File: src/rtl/arb_pkg.sv
// Shared types and constants for the 4-way round-robin arbiter.
// Holds the FSM encoding and the rotating-priority pick helper.
package arb_pkg;

  localparam int N_REQ = 4;
  localparam int ID_W  = 2;

  typedef enum logic {
    IDLE  = 1'b0,
    GRANT = 1'b1
  } state_t;

  typedef struct packed {
    logic            found;
    logic [ID_W-1:0] idx;
  } pick_t;

  // Scan from the highest offset down so the lowest offset from ptr wins.
  function automatic pick_t rr_pick(input logic [N_REQ-1:0] req,
                                    input logic [ID_W-1:0]  ptr);
    pick_t           p;
    logic [ID_W-1:0] c;
    p = '0;
    for (int k = N_REQ - 1; k >= 0; k--) begin
      c = ptr + ID_W'(k);
      if (req[c]) begin
        p.found = 1'b1;
        p.idx   = c;
      end
    end
    return p;
  endfunction

endpackage

File: src/rtl/decoder_2x4_en.sv
// 2-to-4 one-hot decoder with enable; output is all zeros when disabled.
module decoder_2x4_en
  import arb_pkg::*;
(
  input  logic [ID_W-1:0]  i_sel,
  input  logic             i_en,
  output logic [N_REQ-1:0] o_onehot
);

  always_comb begin
    o_onehot = '0;
    if (i_en) o_onehot[i_sel] = 1'b1;
  end

endmodule

File: src/rtl/rr_arbiter_4.sv
// Four-requester round-robin arbiter with zero-bubble hand-off on release.
// Optional forced-release hold timer enabled by macro ARB_TIMEOUT_EN.
//
// state | meaning
// IDLE  | no owner; grant the first requester from ptr
// GRANT | owner holds until done (or timeout); hand off or go idle
module rr_arbiter_4
  import arb_pkg::*;
#(
  parameter int TIMEOUT_CYCLES = 16
) (
  input  logic             clk,
  input  logic             rst,
  input  logic [N_REQ-1:0] req,
  input  logic             done,
  output logic [N_REQ-1:0] gnt,
  output logic [ID_W-1:0]  gnt_id,
  output logic             gnt_valid
`ifdef ARB_TIMEOUT_EN
  , output logic           timeout
`endif
);

  state_t          r_state, w_state_nxt;
  logic [ID_W-1:0] r_ptr, w_ptr_nxt;
  logic [ID_W-1:0] r_gnt_id, w_gnt_id_nxt;
  logic            w_enter;
  logic            w_release;
  logic            w_timeout;
  logic [N_REQ-1:0] w_req_masked;
  pick_t           w_pick;

`ifdef ARB_TIMEOUT_EN
  localparam int CNT_W = (TIMEOUT_CYCLES > 1) ? $clog2(TIMEOUT_CYCLES) : 1;
  localparam logic [CNT_W-1:0] HOLD_MAX = CNT_W'(TIMEOUT_CYCLES - 1);

  logic [CNT_W-1:0] r_hold, w_hold_nxt;

  assign w_timeout = (r_state == GRANT) && !done && (r_hold == HOLD_MAX);
  assign timeout   = w_timeout;

  always_comb begin
    w_hold_nxt = r_hold;
    if (w_enter || (w_state_nxt == IDLE)) w_hold_nxt = '0;
    else if ((r_state == GRANT) && !done) w_hold_nxt = r_hold + CNT_W'(1);
  end

  always_ff @(posedge clk or posedge rst) begin
    if (rst) r_hold <= '0;
    else     r_hold <= w_hold_nxt;
  end
`else
  assign w_timeout = 1'b0;
`endif

  // On release the owner is masked so it cannot immediately win again.
  assign w_release    = (r_state == GRANT) && (done || w_timeout);
  assign w_req_masked = (r_state == GRANT) ? (req & ~(N_REQ'(1) << r_gnt_id)) : req;
  assign w_pick       = rr_pick(w_req_masked, r_ptr);

  always_comb begin
    w_state_nxt  = r_state;
    w_ptr_nxt    = r_ptr;
    w_gnt_id_nxt = r_gnt_id;
    w_enter      = 1'b0;
    case (r_state)
      IDLE: begin
        if (w_pick.found) begin
          w_state_nxt  = GRANT;
          w_gnt_id_nxt = w_pick.idx;
          w_ptr_nxt    = w_pick.idx + ID_W'(1);
          w_enter      = 1'b1;
        end
      end
      GRANT: begin
        if (w_release) begin
          if (w_pick.found) begin
            w_gnt_id_nxt = w_pick.idx;
            w_ptr_nxt    = w_pick.idx + ID_W'(1);
            w_enter      = 1'b1;
          end else begin
            w_state_nxt  = IDLE;
            w_gnt_id_nxt = '0;
          end
        end
      end
      default: begin
        w_state_nxt  = IDLE;
        w_gnt_id_nxt = '0;
      end
    endcase
  end

  always_ff @(posedge clk or posedge rst) begin
    if (rst) begin
      r_state  <= IDLE;
      r_ptr    <= '0;
      r_gnt_id <= '0;
    end else begin
      r_state  <= w_state_nxt;
      r_ptr    <= w_ptr_nxt;
      r_gnt_id <= w_gnt_id_nxt;
    end
  end

  assign gnt_valid = (r_state == GRANT);
  assign gnt_id    = r_gnt_id;

  decoder_2x4_en u_dec (
    .i_sel    (r_gnt_id),
    .i_en     (gnt_valid),
    .o_onehot (gnt)
  );

endmodule

File: config.mk
export PLATFORM = ihp-sg13g2
export DESIGN_NAME = rr_arbiter_4
export DESIGN_NICKNAME = d
export VERILOG_FILES = /design/src/rtl/arb_pkg.sv /design/src/rtl/decoder_2x4_en.sv /design/src/rtl/rr_arbiter_4.sv
export SDC_FILE = /design/constraint.sdc
export NUM_CORES = 1
export LEC_CHECK = 0
export BUFFER_PORTS_ARGS = -buffer_cell sg13g2_buf_2
export CORE_AREA = 20 20 83 86
export CTS_BUF_LIST = sg13g2_buf_4
export DETAILED_ROUTE_END_ITERATION = 7
export DIE_AREA = 0 0 103 106
export GPL_TIMING_DRIVEN = 0
export PLACE_DENSITY = 0.45
export SLEW_MARGIN = 0
export SYNTH_ARGS = -nofsm -noshare
export SYNTH_HDL_FRONTEND = slang
export SYNTH_HIERARCHICAL = 1
export SYNTH_SLANG_ARGS = --single-unit
File: constraint.sdc
create_clock -name clk -period 1.1 [get_ports clk]
set_input_delay 0.055 -clock clk [delete_from_list [all_inputs] [get_ports clk]]
set_output_delay 0.055 -clock clk [all_outputs]
set_load 0.005 [all_outputs]
Word level (Yosys, flattened, before mapping)
Index checks and enable logic that the tools add are counted.
{"block": "classes", "add_sub_neg": 4, "n_mul": 0, "div_mod_pow": 0, "magnitude_cmp": 6, "n_eq_ne": 2, "shift": 1, "muxes": 26, "bitwise_logic": 3, "reduce_logical": 3}
{"operator": "2-bit by 3-bit < comparator with 1-bit output, second input constant", "count": 5}
{"operator": "3-bit 2-to-1 mux", "count": 4}
{"operator": "2-bit 2-to-1 mux", "count": 5}
{"operator": "1-bit binary-select mux with 2-bit select", "count": 4}
{"operator": "4-bit 2-to-1 mux", "count": 2}
{"operator": "2-bit case mux with 2 select lines", "count": 2}
{"operator": "1-bit 2-to-1 mux", "count": 7}
{"operator": "2-bit by 1-bit adder with 2-bit output, second input constant", "count": 2}
{"operator": "2-bit adder, second input constant", "count": 2}
{"operator": "4-bit AND", "count": 1}
{"operator": "4-bit NOT", "count": 1}
{"operator": "1-bit by 2-bit << shifter with 4-bit output, first input constant", "count": 1}
{"operator": "1-bit demux with 2-bit select", "count": 1}
{"operator": "2-bit by 1-bit >= comparator with 1-bit output, second input constant", "count": 1}
{"operator": "1-bit logical AND", "count": 2}
{"operator": "2-bit by 1-bit inequality test with 1-bit output, second input constant", "count": 1}
{"operator": "2-bit inequality test, second input constant", "count": 1}
{"operator": "1-bit case mux with 2 select lines", "count": 1}
{"operator": "2-bit AND reduction", "count": 1}
{"operator": "1-bit NOT", "count": 1}
{"block": "totals", "regBits": 5, "latchBits": 0, "ramBits": 0, "mem_bits_ro": 0, "inputBits": 7, "out_inout_bits": 7, "elab_cells": 48, "memories": 0}

Depth between registers and ports, before layout
Gate-level depths: netlist of the first run.
{"block": "logic_depth", "depth_word": 14, "ltp_mapped": 6, "depth_no_buf": 6}

Hierarchy
The synthesis of the first run kept the hierarchy.
{"module": "rr_arbiter_4", "n_inst": 1, "cells_each": 40, "area_each_um2": 587.9, "seq_area_each_um2": 244.9}
{"module": "decoder_2x4_en", "n_inst": 1, "cells_each": 6, "area_each_um2": 61.7, "seq_area_each_um2": 0.0}

Least setup slack after synthesis of the first run
No wires, ideal clock.
{"block": "synth_timing", "kind": "reg2reg", "startpoint": "register r_gnt_id[1] (netlist: gnt_id[1])", "endpoint": "register r_gnt_id[1] (netlist: gnt_id[1])", "setup_ns": 0.122, "arrival_time_ns": 1.028, "required_time_ns": 0.978, "path_slack_ns": -0.050, "stages_incl_launch_ff": 6, "path_buffers": 0, "period_less_slack_ns": 1.150, "path_cell_list": "dfrbpq_1 nand2b_2 o21ai_1 nand4_1 o21ai_1 mux2_1"}
{"block": "synth_between", "elab_chain_cells": 13, "word_cells_on_any_way": 22, "cone_classes": "eq/ne (1); shift (1); mux (17); bitwise (2); reduce/logical (1)"}
{"item": "from (decl)", "line_no": "rr_arbiter_4.sv:26", "source": "logic [ID_W-1:0] r_gnt_id, w_gnt_id_nxt;"}
{"item": "from (signal assigned)", "line_no": "rr_arbiter_4.sv:102", "source": "r_gnt_id <= w_gnt_id_nxt;"}
{"item": "1-bit by 2-bit << shifter with 4-bit output *", "line_no": "rr_arbiter_4.sv:58", "source": "assign w_req_masked = (r_state == GRANT) ? (req & ~(N_REQ'(1) << r_gnt_id)) : req;"}
{"item": "4-bit NOT *", "line_no": "rr_arbiter_4.sv:58"}
{"item": "4-bit AND *", "line_no": "rr_arbiter_4.sv:58"}
{"item": "4-bit 2-to-1 mux *", "line_no": "rr_arbiter_4.sv:58"}
{"item": "1-bit binary-select mux with 2-bit select", "line_no": "arb_pkg.sv:26", "source": "if (req[c]) begin"}
{"item": "1-bit 2-to-1 mux (not written as such)", "line_no": "arb_pkg.sv:26"}
{"item": "3-bit 2-to-1 mux (3 in a row)", "line_no": "arb_pkg.sv:26"}
{"item": "3-bit 2-to-1 mux *", "line_no": "arb_pkg.sv:26"}
{"item": "2-bit 2-to-1 mux", "line_no": "rr_arbiter_4.sv:77", "source": "if (w_pick.found) begin"}
{"item": "2-bit 2-to-1 mux", "line_no": "rr_arbiter_4.sv:76", "source": "if (w_release) begin"}
{"item": "2-bit case mux with 2 select lines", "line_no": "rr_arbiter_4.sv:66", "source": "case (r_state)"}
Every way passes the cells marked *; elsewhere a longest branch is shown, timed or not. The select of a mux whose other input is x is not followed.
A chain may end at the register's enable or synchronous reset.

Worst setup path after layout of the first run
Same ends and word-level chain as after synthesis.

==> impl_metrics.xml, run 1 <==
<?xml version="1.0" encoding="UTF-8"?>
<metrics>
  <group name="outcome">
    <metric name="run_status" unit="">finished with violations</metric>
    <metric name="violated_checks" unit="">negative setup slack</metric>
  </group>
  <group name="place">
    <metric name="gp_congestion" unit="">0.477</metric>
    <metric name="placed_cells" unit="">62</metric>
    <metric name="port_buffers" unit="">13</metric>
    <metric name="post-dp-hpwl" unit="mm">1.23</metric>
  </group>
  <group name="logic_synthesis">
    <metric name="mappedNetlistNets" unit="">53</metric>
    <metric name="syn-instance-count" unit="">46</metric>
    <metric name="synth.cell_area" unit="µm²">650</metric>
    <metric name="synth_cell_types" unit="">18</metric>
    <metric name="average_cell_area_after_synthesis" unit="µm²">14.1</metric>
    <metric name="synthesis.yosys.warnings" unit="">4</metric>
    <metric name="synth_sequential_area_ratio" unit="%">37.7</metric>
    <metric name="synth_seq_cells" unit="">5</metric>
  </group>
  <group name="power_and_ir_drop">
    <metric name="ir_worst_vdd" unit="mV">8.19</metric>
    <metric name="cell_internal_pwr" unit="W">0.000732</metric>
    <metric name="power.share.sequential" unit="%">36.8</metric>
    <metric name="total_leakage_power" unit="nW">179</metric>
    <metric name="proportion_of_total_power_due_to_net_switching" unit="%">32.6</metric>
    <metric name="power.combinational.fraction" unit="%">49.4</metric>
    <metric name="clock_power_share" unit="%">13.8</metric>
    <metric name="powerDensity" unit="nW/µm²">1170</metric>
    <metric name="switching_power_summed_over_all_nets" unit="W">0.000354</metric>
  </group>
  <group name="setup_path">
    <metric name="cp.required" unit="ps">1140</metric>
    <metric name="critical_path_class" unit="">reg2reg</metric>
    <metric name="worst-endpoint-arrival" unit="ps">1220</metric>
    <metric name="endpoint_kind" unit="">flip-flop</metric>
    <metric name="worst_setup_path_start_kind" unit="">flip-flop</metric>
    <metric name="timing.critical_path.fanout_max" unit="">4</metric>
    <metric name="worst_r2r_path_depth" unit="">6</metric>
  </group>
  <group name="clock_network">
    <metric name="cts-htree-levels" unit="">1</metric>
    <metric name="ctsRootBufferMaster" unit="">buf_4</metric>
    <metric name="cts_hold_buf" unit="">0</metric>
    <metric name="tritoncts" unit="">done</metric>
    <metric name="cts.path.max_buffers" unit="">2</metric>
    <metric name="cts_num_sinks" unit="">5</metric>
    <metric name="cts_inserted_buffers" unit="">3</metric>
    <metric name="worstSkewPairLatency" unit="ps">160</metric>
    <metric name="worst_setup_hold_path_clk_slew" unit="ps">30</metric>
  </group>
  <group name="global_routing">
    <metric name="grt_busiest_layer" unit="">Metal2</metric>
    <metric name="grt_util_metal2" unit="%">5.89</metric>
    <metric name="grt_pass1_vias" unit="">450</metric>
    <metric name="grt_util_all_layers" unit="%">2.36</metric>
    <metric name="largest_net_degree_at_the_start_of_global_routing" unit="">6</metric>
    <metric name="grt_util_metal3" unit="%">3.85</metric>
    <metric name="globalRoute.totalOverflow" unit="">0</metric>
    <metric name="grt_first_pass_wirelength" unit="mm">2.68</metric>
    <metric name="grt_use_metal4" unit="%">0</metric>
    <metric name="initial_antenna_violation_count" unit="">0</metric>
  </group>
  <group name="drt">
    <metric name="avgRoutedWirePerCell" unit="µm">22.1</metric>
    <metric name="drtPass1Iterations" unit="">4</metric>
    <metric name="detail_route.drc_violations" unit="">0</metric>
    <metric name="drt_iter0_drc" unit="">22</metric>
    <metric name="antenna_left" unit="">0</metric>
    <metric name="detail_route.wirelength.metal2" unit="µm">981</metric>
    <metric name="wl_metal4" unit="µm">0</metric>
    <metric name="routed_via_density" unit="">5.35</metric>
    <metric name="detailroute.wirelength.metal3" unit="µm">720</metric>
    <metric name="wirelength" unit="mm">1.70</metric>
    <metric name="detailroute.via_count" unit="">412</metric>
  </group>
  <group name="sta">
    <metric name="finalCritPeriodShare" unit="%">107</metric>
    <metric name="rsz0062_at_grt" unit="">true</metric>
    <metric name="layout_setup_ws" unit="ps">-81.4</metric>
    <metric name="fin_hold_ws" unit="ps">185</metric>
    <metric name="final.min_clock_period" unit="ps">1180</metric>
    <metric name="fmax" unit="GHz">0.846</metric>
    <metric name="setup_violations" unit="">5</metric>
    <metric name="worst_slew_pin_tran" unit="ps">191</metric>
    <metric name="slew_headroom" unit="%">92.4</metric>
    <metric name="timing.final.hold_violations" unit="">0</metric>
    <metric name="pins_over_their_fanout_limit" unit="">0</metric>
    <metric name="finalClockSkew" unit="ps">0.223</metric>
    <metric name="final.setup.tns" unit="ps">-219</metric>
    <metric name="finalMaxSlewViolations" unit="">0</metric>
  </group>
  <group name="finish">
    <metric name="non_filler_cells_final" unit="">77</metric>
    <metric name="flow.area_growth_from_synthesis" unit="%">43.3</metric>
    <metric name="antenna_cells" unit="">0</metric>
    <metric name="number_of_nets_in_the_layout" unit="">85</metric>
    <metric name="register_cell_area_after_layout" unit="µm²">250</metric>
    <metric name="postLayoutCoreUtil" unit="%">24.7</metric>
    <metric name="multi_input_logic_area" unit="µm²">386</metric>
    <metric name="layout-drive-gt1-share" unit="%">32.5</metric>
    <metric name="fill_cells" unit="">280</metric>
  </group>
  <group name="min_path">
    <metric name="worst_hold_path.num_cells" unit="">3</metric>
    <metric name="min-delay-path-class" unit="">in2reg</metric>
  </group>
  <group name="die">
    <metric name="die-width" unit="µm">103</metric>
    <metric name="starting_utilization_of_the_core_area" unit="%">17.2</metric>
    <metric name="n_tap_cell" unit="">0</metric>
    <metric name="die_y" unit="µm">106</metric>
    <metric name="floorplan.io_pins" unit="">14</metric>
    <metric name="total_die_area" unit="µm²">10900</metric>
    <metric name="core" unit="µm²">3770</metric>
    <metric name="core.rowCount" unit="">16</metric>
  </group>
  <group name="flow_run">
    <metric name="drv_cap" unit="">0</metric>
  </group>
</metrics>
-- repair_timing --
action | CTS | global route
gates resized for setup | 8 | 2
setup buffers | 13 | 3
endpoints found under the setup margin | 5 | 5
endpoints found under the hold margin | 0 | 0
pin swaps | 5 | 6
-- cell usage in the layout, fill, tap and decap left out, drive strengths merged --
cell	instances
buf	30
o21ai	7
inv	5
nand2	5
nand2b	5
dfrbpq	5
nand4	4
and2	2
and3	2
nor2	2
a221oi	2
nor2b	2
nand3	1
nand3b	1
a21oi	1
a21o	1
mux2	1
xor2	1
-- logic make-up (layout without fill, tap and decap cells) --
family,count (synthesis),count (layout),synth area share (%)
AND/OR/NAND/NOR,24,24,36.3
AO/OA/AOI/OAI,11,11,17.6
flip-flops,5,5,37.7
buffers and inverters,4,35,3.35
XOR/XNOR,1,1,2.23
multiplexers,1,1,2.79
-- power by group through the flow --
stage	Clock [W]	Sequential (W)	Combinational (W)
2_1_floorplan	0	0.000412	0.000275
3_3_place_gp	0	0.000429	0.000412
3_5_place_dp	0	0.000397	0.000462
4_1_cts	0.000153	0.000393	0.000565
5_1_grt	0.000161	0.000411	0.000597
6_report	0.000150	0.000400	0.000537
-- cell usage after synthesis --
| library cell | number | area, µm² |
|---|---|---|
| nand2b_1 | 4 | 36.3 |
| inv_1 | 4 | 21.8 |
| nand3_1 | 1 | 9.07 |
| a221oi_1 | 2 | 29.0 |
| o21ai_1 | 7 | 63.5 |
| mux2_1 | 1 | 18.1 |
| a21o_1 | 1 | 12.7 |
| nand2b_2 | 1 | 14.5 |
| nor2b_2 | 2 | 25.4 |
| a21oi_1 | 1 | 9.07 |
| and2_1 | 2 | 18.1 |
| nand2_1 | 5 | 36.3 |
| nand4_1 | 4 | 43.5 |
| dfrbpq_1 | 5 | 245 |
| and3_1 | 2 | 25.4 |
| nor2_1 | 2 | 14.5 |
| nand3b_1 | 1 | 12.7 |
| xor2_1 | 1 | 14.5 |
-- per-layer routing --
metal	share of wire, %	vias to the layer above
Metal5	0	-
Metal4	0	0
Metal3	42	0
Metal2	58	182
Metal1	-	230
-- area by class of cell --
type / instances / area share (%)
inverter: 4 / 2.34
timing repair buffer: 27 / 24.0
clock buffer: 3 / 4.68
multi-input combinational: 37 / 41.5
sequential: 5 / 26.9
clock inverter: 1 / 0.585
-- through the flow --
step / area [µm²] / total power, W / setup WS, ps
final: 931 / 0.00109 / -81.4
after global routing: 931 / 0.00117 / -161
after CTS: 953 / 0.00111 / -64.5
after detailed placement: 793 / 0.000859 / -293
after global placement: 771 / 0.000841 / -176
after floorplan: 653 / 0.000687 / -6.61
-- critical path, cell delays in order (launching register included) --
cell      delay (ps)
dfrbpq_2         190
nand2b_2         120
o21ai_1          190
nand4_1          130
buf_2            120
o21ai_1          130
mux2_1           190
-- registers in the layout, summed over array words and instances (netlist names) --
| register | cells |
|---|---|
| gnt_valid | 1 |
| r_ptr | 2 |
| gnt_id | 2 |
-- path summary, 6_finish.rpt --
path                       slack (ps)         to      start
min in group asynchronous         200  gnt_id[0]        rst
max in group asynchronous         880  gnt_valid        rst
hold / removal                    180  gnt_valid       done
setup reg to reg                  -80  gnt_id[1]  gnt_id[1]
setup / recovery                  -80  gnt_id[1]  gnt_id[1]
hold reg to reg                   340   r_ptr[1]   r_ptr[1]
No activity file was read; power rests on OpenSTA's default activity.
==> run 2, diff against run 1 <==
--- a/config.mk
+++ b/config.mk
@@ -11,7 +11,7 @@
 export DETAILED_ROUTE_END_ITERATION = 7
 export DIE_AREA = 0 0 103 106
 export GPL_TIMING_DRIVEN = 0
-export PLACE_DENSITY = 0.45
+export PLACE_DENSITY = 0.44
 export SLEW_MARGIN = 0
 export SYNTH_ARGS = -nofsm -noshare
 export SYNTH_HDL_FRONTEND = slang
==> constraint.sdc (replaced) <==
create_clock -name clk -period 1.49 [get_ports clk]
set_input_delay 0.0745 -clock clk [delete_from_list [all_inputs] [get_ports clk]]
set_output_delay 0.0745 -clock clk [all_outputs]
set_load 0.005 [all_outputs]
==> run 2 against run 1 <==
The run now ends clean; cell count fell by 13%; sequential cell count did not move; global-route usage fell by 0.29 points; sequential power fell by 28%; setup slack improved by 200 ps; clock skew rose by 2.9 ps; clock power fell by 23%; register-to-register slack improved by 200 ps; worst hold slack got worse by 41 ps; critical endpoint unchanged.
==> impl_metrics.xml, run 2 (synthesized netlist as in run 1, its figures left out) <==
<?xml version="1.0" encoding="UTF-8"?>
<metrics>
  <group name="finish">
    <metric name="layout.cells.most_common_list" unit="">buf_2 (14), o21ai_1 (7), inv_1 (5), nand2_1 (5), dfrbpq_1 (5)</metric>
    <metric name="layout-drive-gt1-share" unit="%">29.9</metric>
    <metric name="number_of_nets_in_the_layout" unit="">75</metric>
    <metric name="antenna_cells" unit="">0</metric>
    <metric name="postLayoutCoreUtil" unit="%">22.5</metric>
    <metric name="flow.area_growth_from_synthesis" unit="%">30.4</metric>
    <metric name="final_common_cell" unit="">buf_2</metric>
    <metric name="final_cell_area" unit="µm²">847</metric>
  </group>
  <group name="sta">
    <metric name="worst_slew_pin_tran" unit="ps">210</metric>
    <metric name="layout_setup_ws" unit="ps">122</metric>
    <metric name="final.min_clock_period" unit="ps">1370</metric>
    <metric name="timing.final.hold_violations" unit="">0</metric>
    <metric name="slew_headroom" unit="%">91.6</metric>
    <metric name="fmax" unit="GHz">0.731</metric>
    <metric name="setup_violations" unit="">0</metric>
    <metric name="final.setup.tns" unit="ps">0</metric>
    <metric name="fin_hold_ws" unit="ps">144</metric>
    <metric name="rsz0062_at_grt" unit="">false</metric>
    <metric name="pins_over_their_fanout_limit" unit="">0</metric>
    <metric name="finalMaxSlewViolations" unit="">0</metric>
    <metric name="finalClockSkew" unit="ps">3.09</metric>
    <metric name="finalCritPeriodShare" unit="%">91.8</metric>
  </group>
  <group name="outcome">
    <metric name="run_status" unit="">finished clean</metric>
  </group>
  <group name="drt">
    <metric name="avgRoutedWirePerCell" unit="µm">22.6</metric>
    <metric name="drt_iter0_drc" unit="">40</metric>
    <metric name="antenna_left" unit="">0</metric>
    <metric name="wirelength" unit="mm">1.52</metric>
    <metric name="detail_route.drc_violations" unit="">0</metric>
    <metric name="detailroute.via_count" unit="">400</metric>
    <metric name="routed_via_density" unit="">5.97</metric>
    <metric name="drtPass1Iterations" unit="">4</metric>
  </group>
  <group name="min_path">
    <metric name="min-delay-path-class" unit="">in2reg</metric>
  </group>
  <group name="place">
    <metric name="placed_cell_area" unit="µm²">789</metric>
    <metric name="port_buffers" unit="">13</metric>
    <metric name="place_worst_setup_slack" unit="ps">96.4</metric>
    <metric name="post-dp-hpwl" unit="mm">1.23</metric>
    <metric name="gp_congestion" unit="">0.478</metric>
  </group>
  <group name="die">
    <metric name="starting_utilization_of_the_core_area" unit="%">17.2</metric>
    <metric name="die_y" unit="µm">106</metric>
    <metric name="die-width" unit="µm">103</metric>
    <metric name="n_tap_cell" unit="">0</metric>
    <metric name="total_die_area" unit="µm²">10900</metric>
    <metric name="core" unit="µm²">3770</metric>
    <metric name="core.rowCount" unit="">16</metric>
    <metric name="floorplan.io_pins" unit="">14</metric>
  </group>
  <group name="setup_path">
    <metric name="worst-endpoint-arrival" unit="ps">1410</metric>
    <metric name="worst_path_bufs_invs" unit="">4</metric>
    <metric name="cp_slowest_stage_delay" unit="ps">200</metric>
    <metric name="cp.required" unit="ps">1540</metric>
    <metric name="worst_setup_path_start_kind" unit="">flip-flop</metric>
    <metric name="slowest_cell_on_crit_path" unit="">o21ai_1</metric>
    <metric name="endpoint_kind" unit="">flip-flop</metric>
    <metric name="timing.critical_path.fanout_max" unit="">8</metric>
    <metric name="cp_top_family" unit="">buffers and inverters</metric>
    <metric name="timing.critical_path.cells" unit="">buf_1, buf_1, inv_1, o21ai_1, nand4_1, buf_2, o21ai_1, mux2_1</metric>
    <metric name="critical_path_class" unit="">reg2reg</metric>
  </group>
  <group name="clock_network">
    <metric name="worst_setup_hold_path_clk_slew" unit="ps">30</metric>
    <metric name="cts.path.max_buffers" unit="">2</metric>
    <metric name="postCtsResizedCells" unit="">0</metric>
    <metric name="tritoncts" unit="">done</metric>
    <metric name="worstSkewPairLatency" unit="ps">160</metric>
    <metric name="cts_hold_buf" unit="">0</metric>
    <metric name="ctsRootBufferMaster" unit="">buf_4</metric>
    <metric name="cts_inserted_buffers" unit="">3</metric>
    <metric name="cts-htree-levels" unit="">1</metric>
    <metric name="cts_num_sinks" unit="">5</metric>
    <metric name="post_cts.repair.setup_buffers" unit="">0</metric>
  </group>
  <group name="global_routing">
    <metric name="globalRoute.totalOverflow" unit="">0</metric>
    <metric name="grt_pass1_vias" unit="">378</metric>
    <metric name="largest_net_degree_at_the_start_of_global_routing" unit="">9</metric>
    <metric name="initial_antenna_violation_count" unit="">0</metric>
    <metric name="grt_util_all_layers" unit="%">2.07</metric>
    <metric name="grt_first_pass_wirelength" unit="mm">2.43</metric>
  </group>
  <group name="power_and_ir_drop">
    <metric name="ir_worst_vdd" unit="mV">4.16</metric>
    <metric name="total_leakage_power" unit="nW">184</metric>
    <metric name="powerDensity" unit="nW/µm²">879</metric>
  </group>
  <group name="flow_run">
    <metric name="drv_cap" unit="">0</metric>
  </group>
</metrics>
run 2: changes by cell type in the layout (fill, tap and decap cells not counted):
| cell | change |
|---|---|
| dfrbpq_2 | -3 |
| buf_2 | -1 |
| dfrbpq_1 | +3 |
| buf_1 | -9 |
| nand2_1 | +1 |
| nand2_2 | -1 |
run 2: power by group:
part	switching, W	internal (W)
registers	0.0000296	0.000257
clock network	0.0000400	0.0000753
logic	0.000173	0.000170
run 2: path summary, 6_finish.rpt:
kind,depth (start not counted),endpoint,from,slack [ps]
min in group asynchronous,2,r_ptr[0],rst,220
max in group asynchronous,2,gnt_valid,rst,1250
worst min register to register,2,r_ptr[1],r_ptr[1],320
worst max-delay path,8,gnt_id[1],gnt_id[0],120
worst max register to register,8,gnt_id[1],gnt_id[0],120
worst min-delay path,3,gnt_valid,done,140
run 2: metal layers:
layer / vias up / GRT usage (%) / wire length [µm]
Metal1: 213 / - / -
Metal2: 177 / 5.29 / 828
Metal3: 10 / 3.29 / 663
Metal4: 0 / 0 / 25
Metal5: - / 0 / 0
run 2: through the flow:
step	total power, W	instances
finish	0.000745	67
global route	0.000807	67
CTS	0.000748	66
detailed placement	0.000628	62
global placement	0.000619	59
floorplan	0.000504	46
run 2: worst register-to-register path, stage by stage (launching register included):
cell,delay [ps]
dfrbpq_1,170
buf_1,90
buf_1,170
inv_1,70
o21ai_1,200
nand4_1,130
buf_2,120
o21ai_1,130
mux2_1,180
run 2: layout make-up:
type,instances,area [µm²]
fillers,280,2930
multi-input cells,37,383
flip-flops and latches,5,245
repair buffers,17,149
clock buffers,3,43.5
inverters,4,21.8
clock inverters,1,5.44
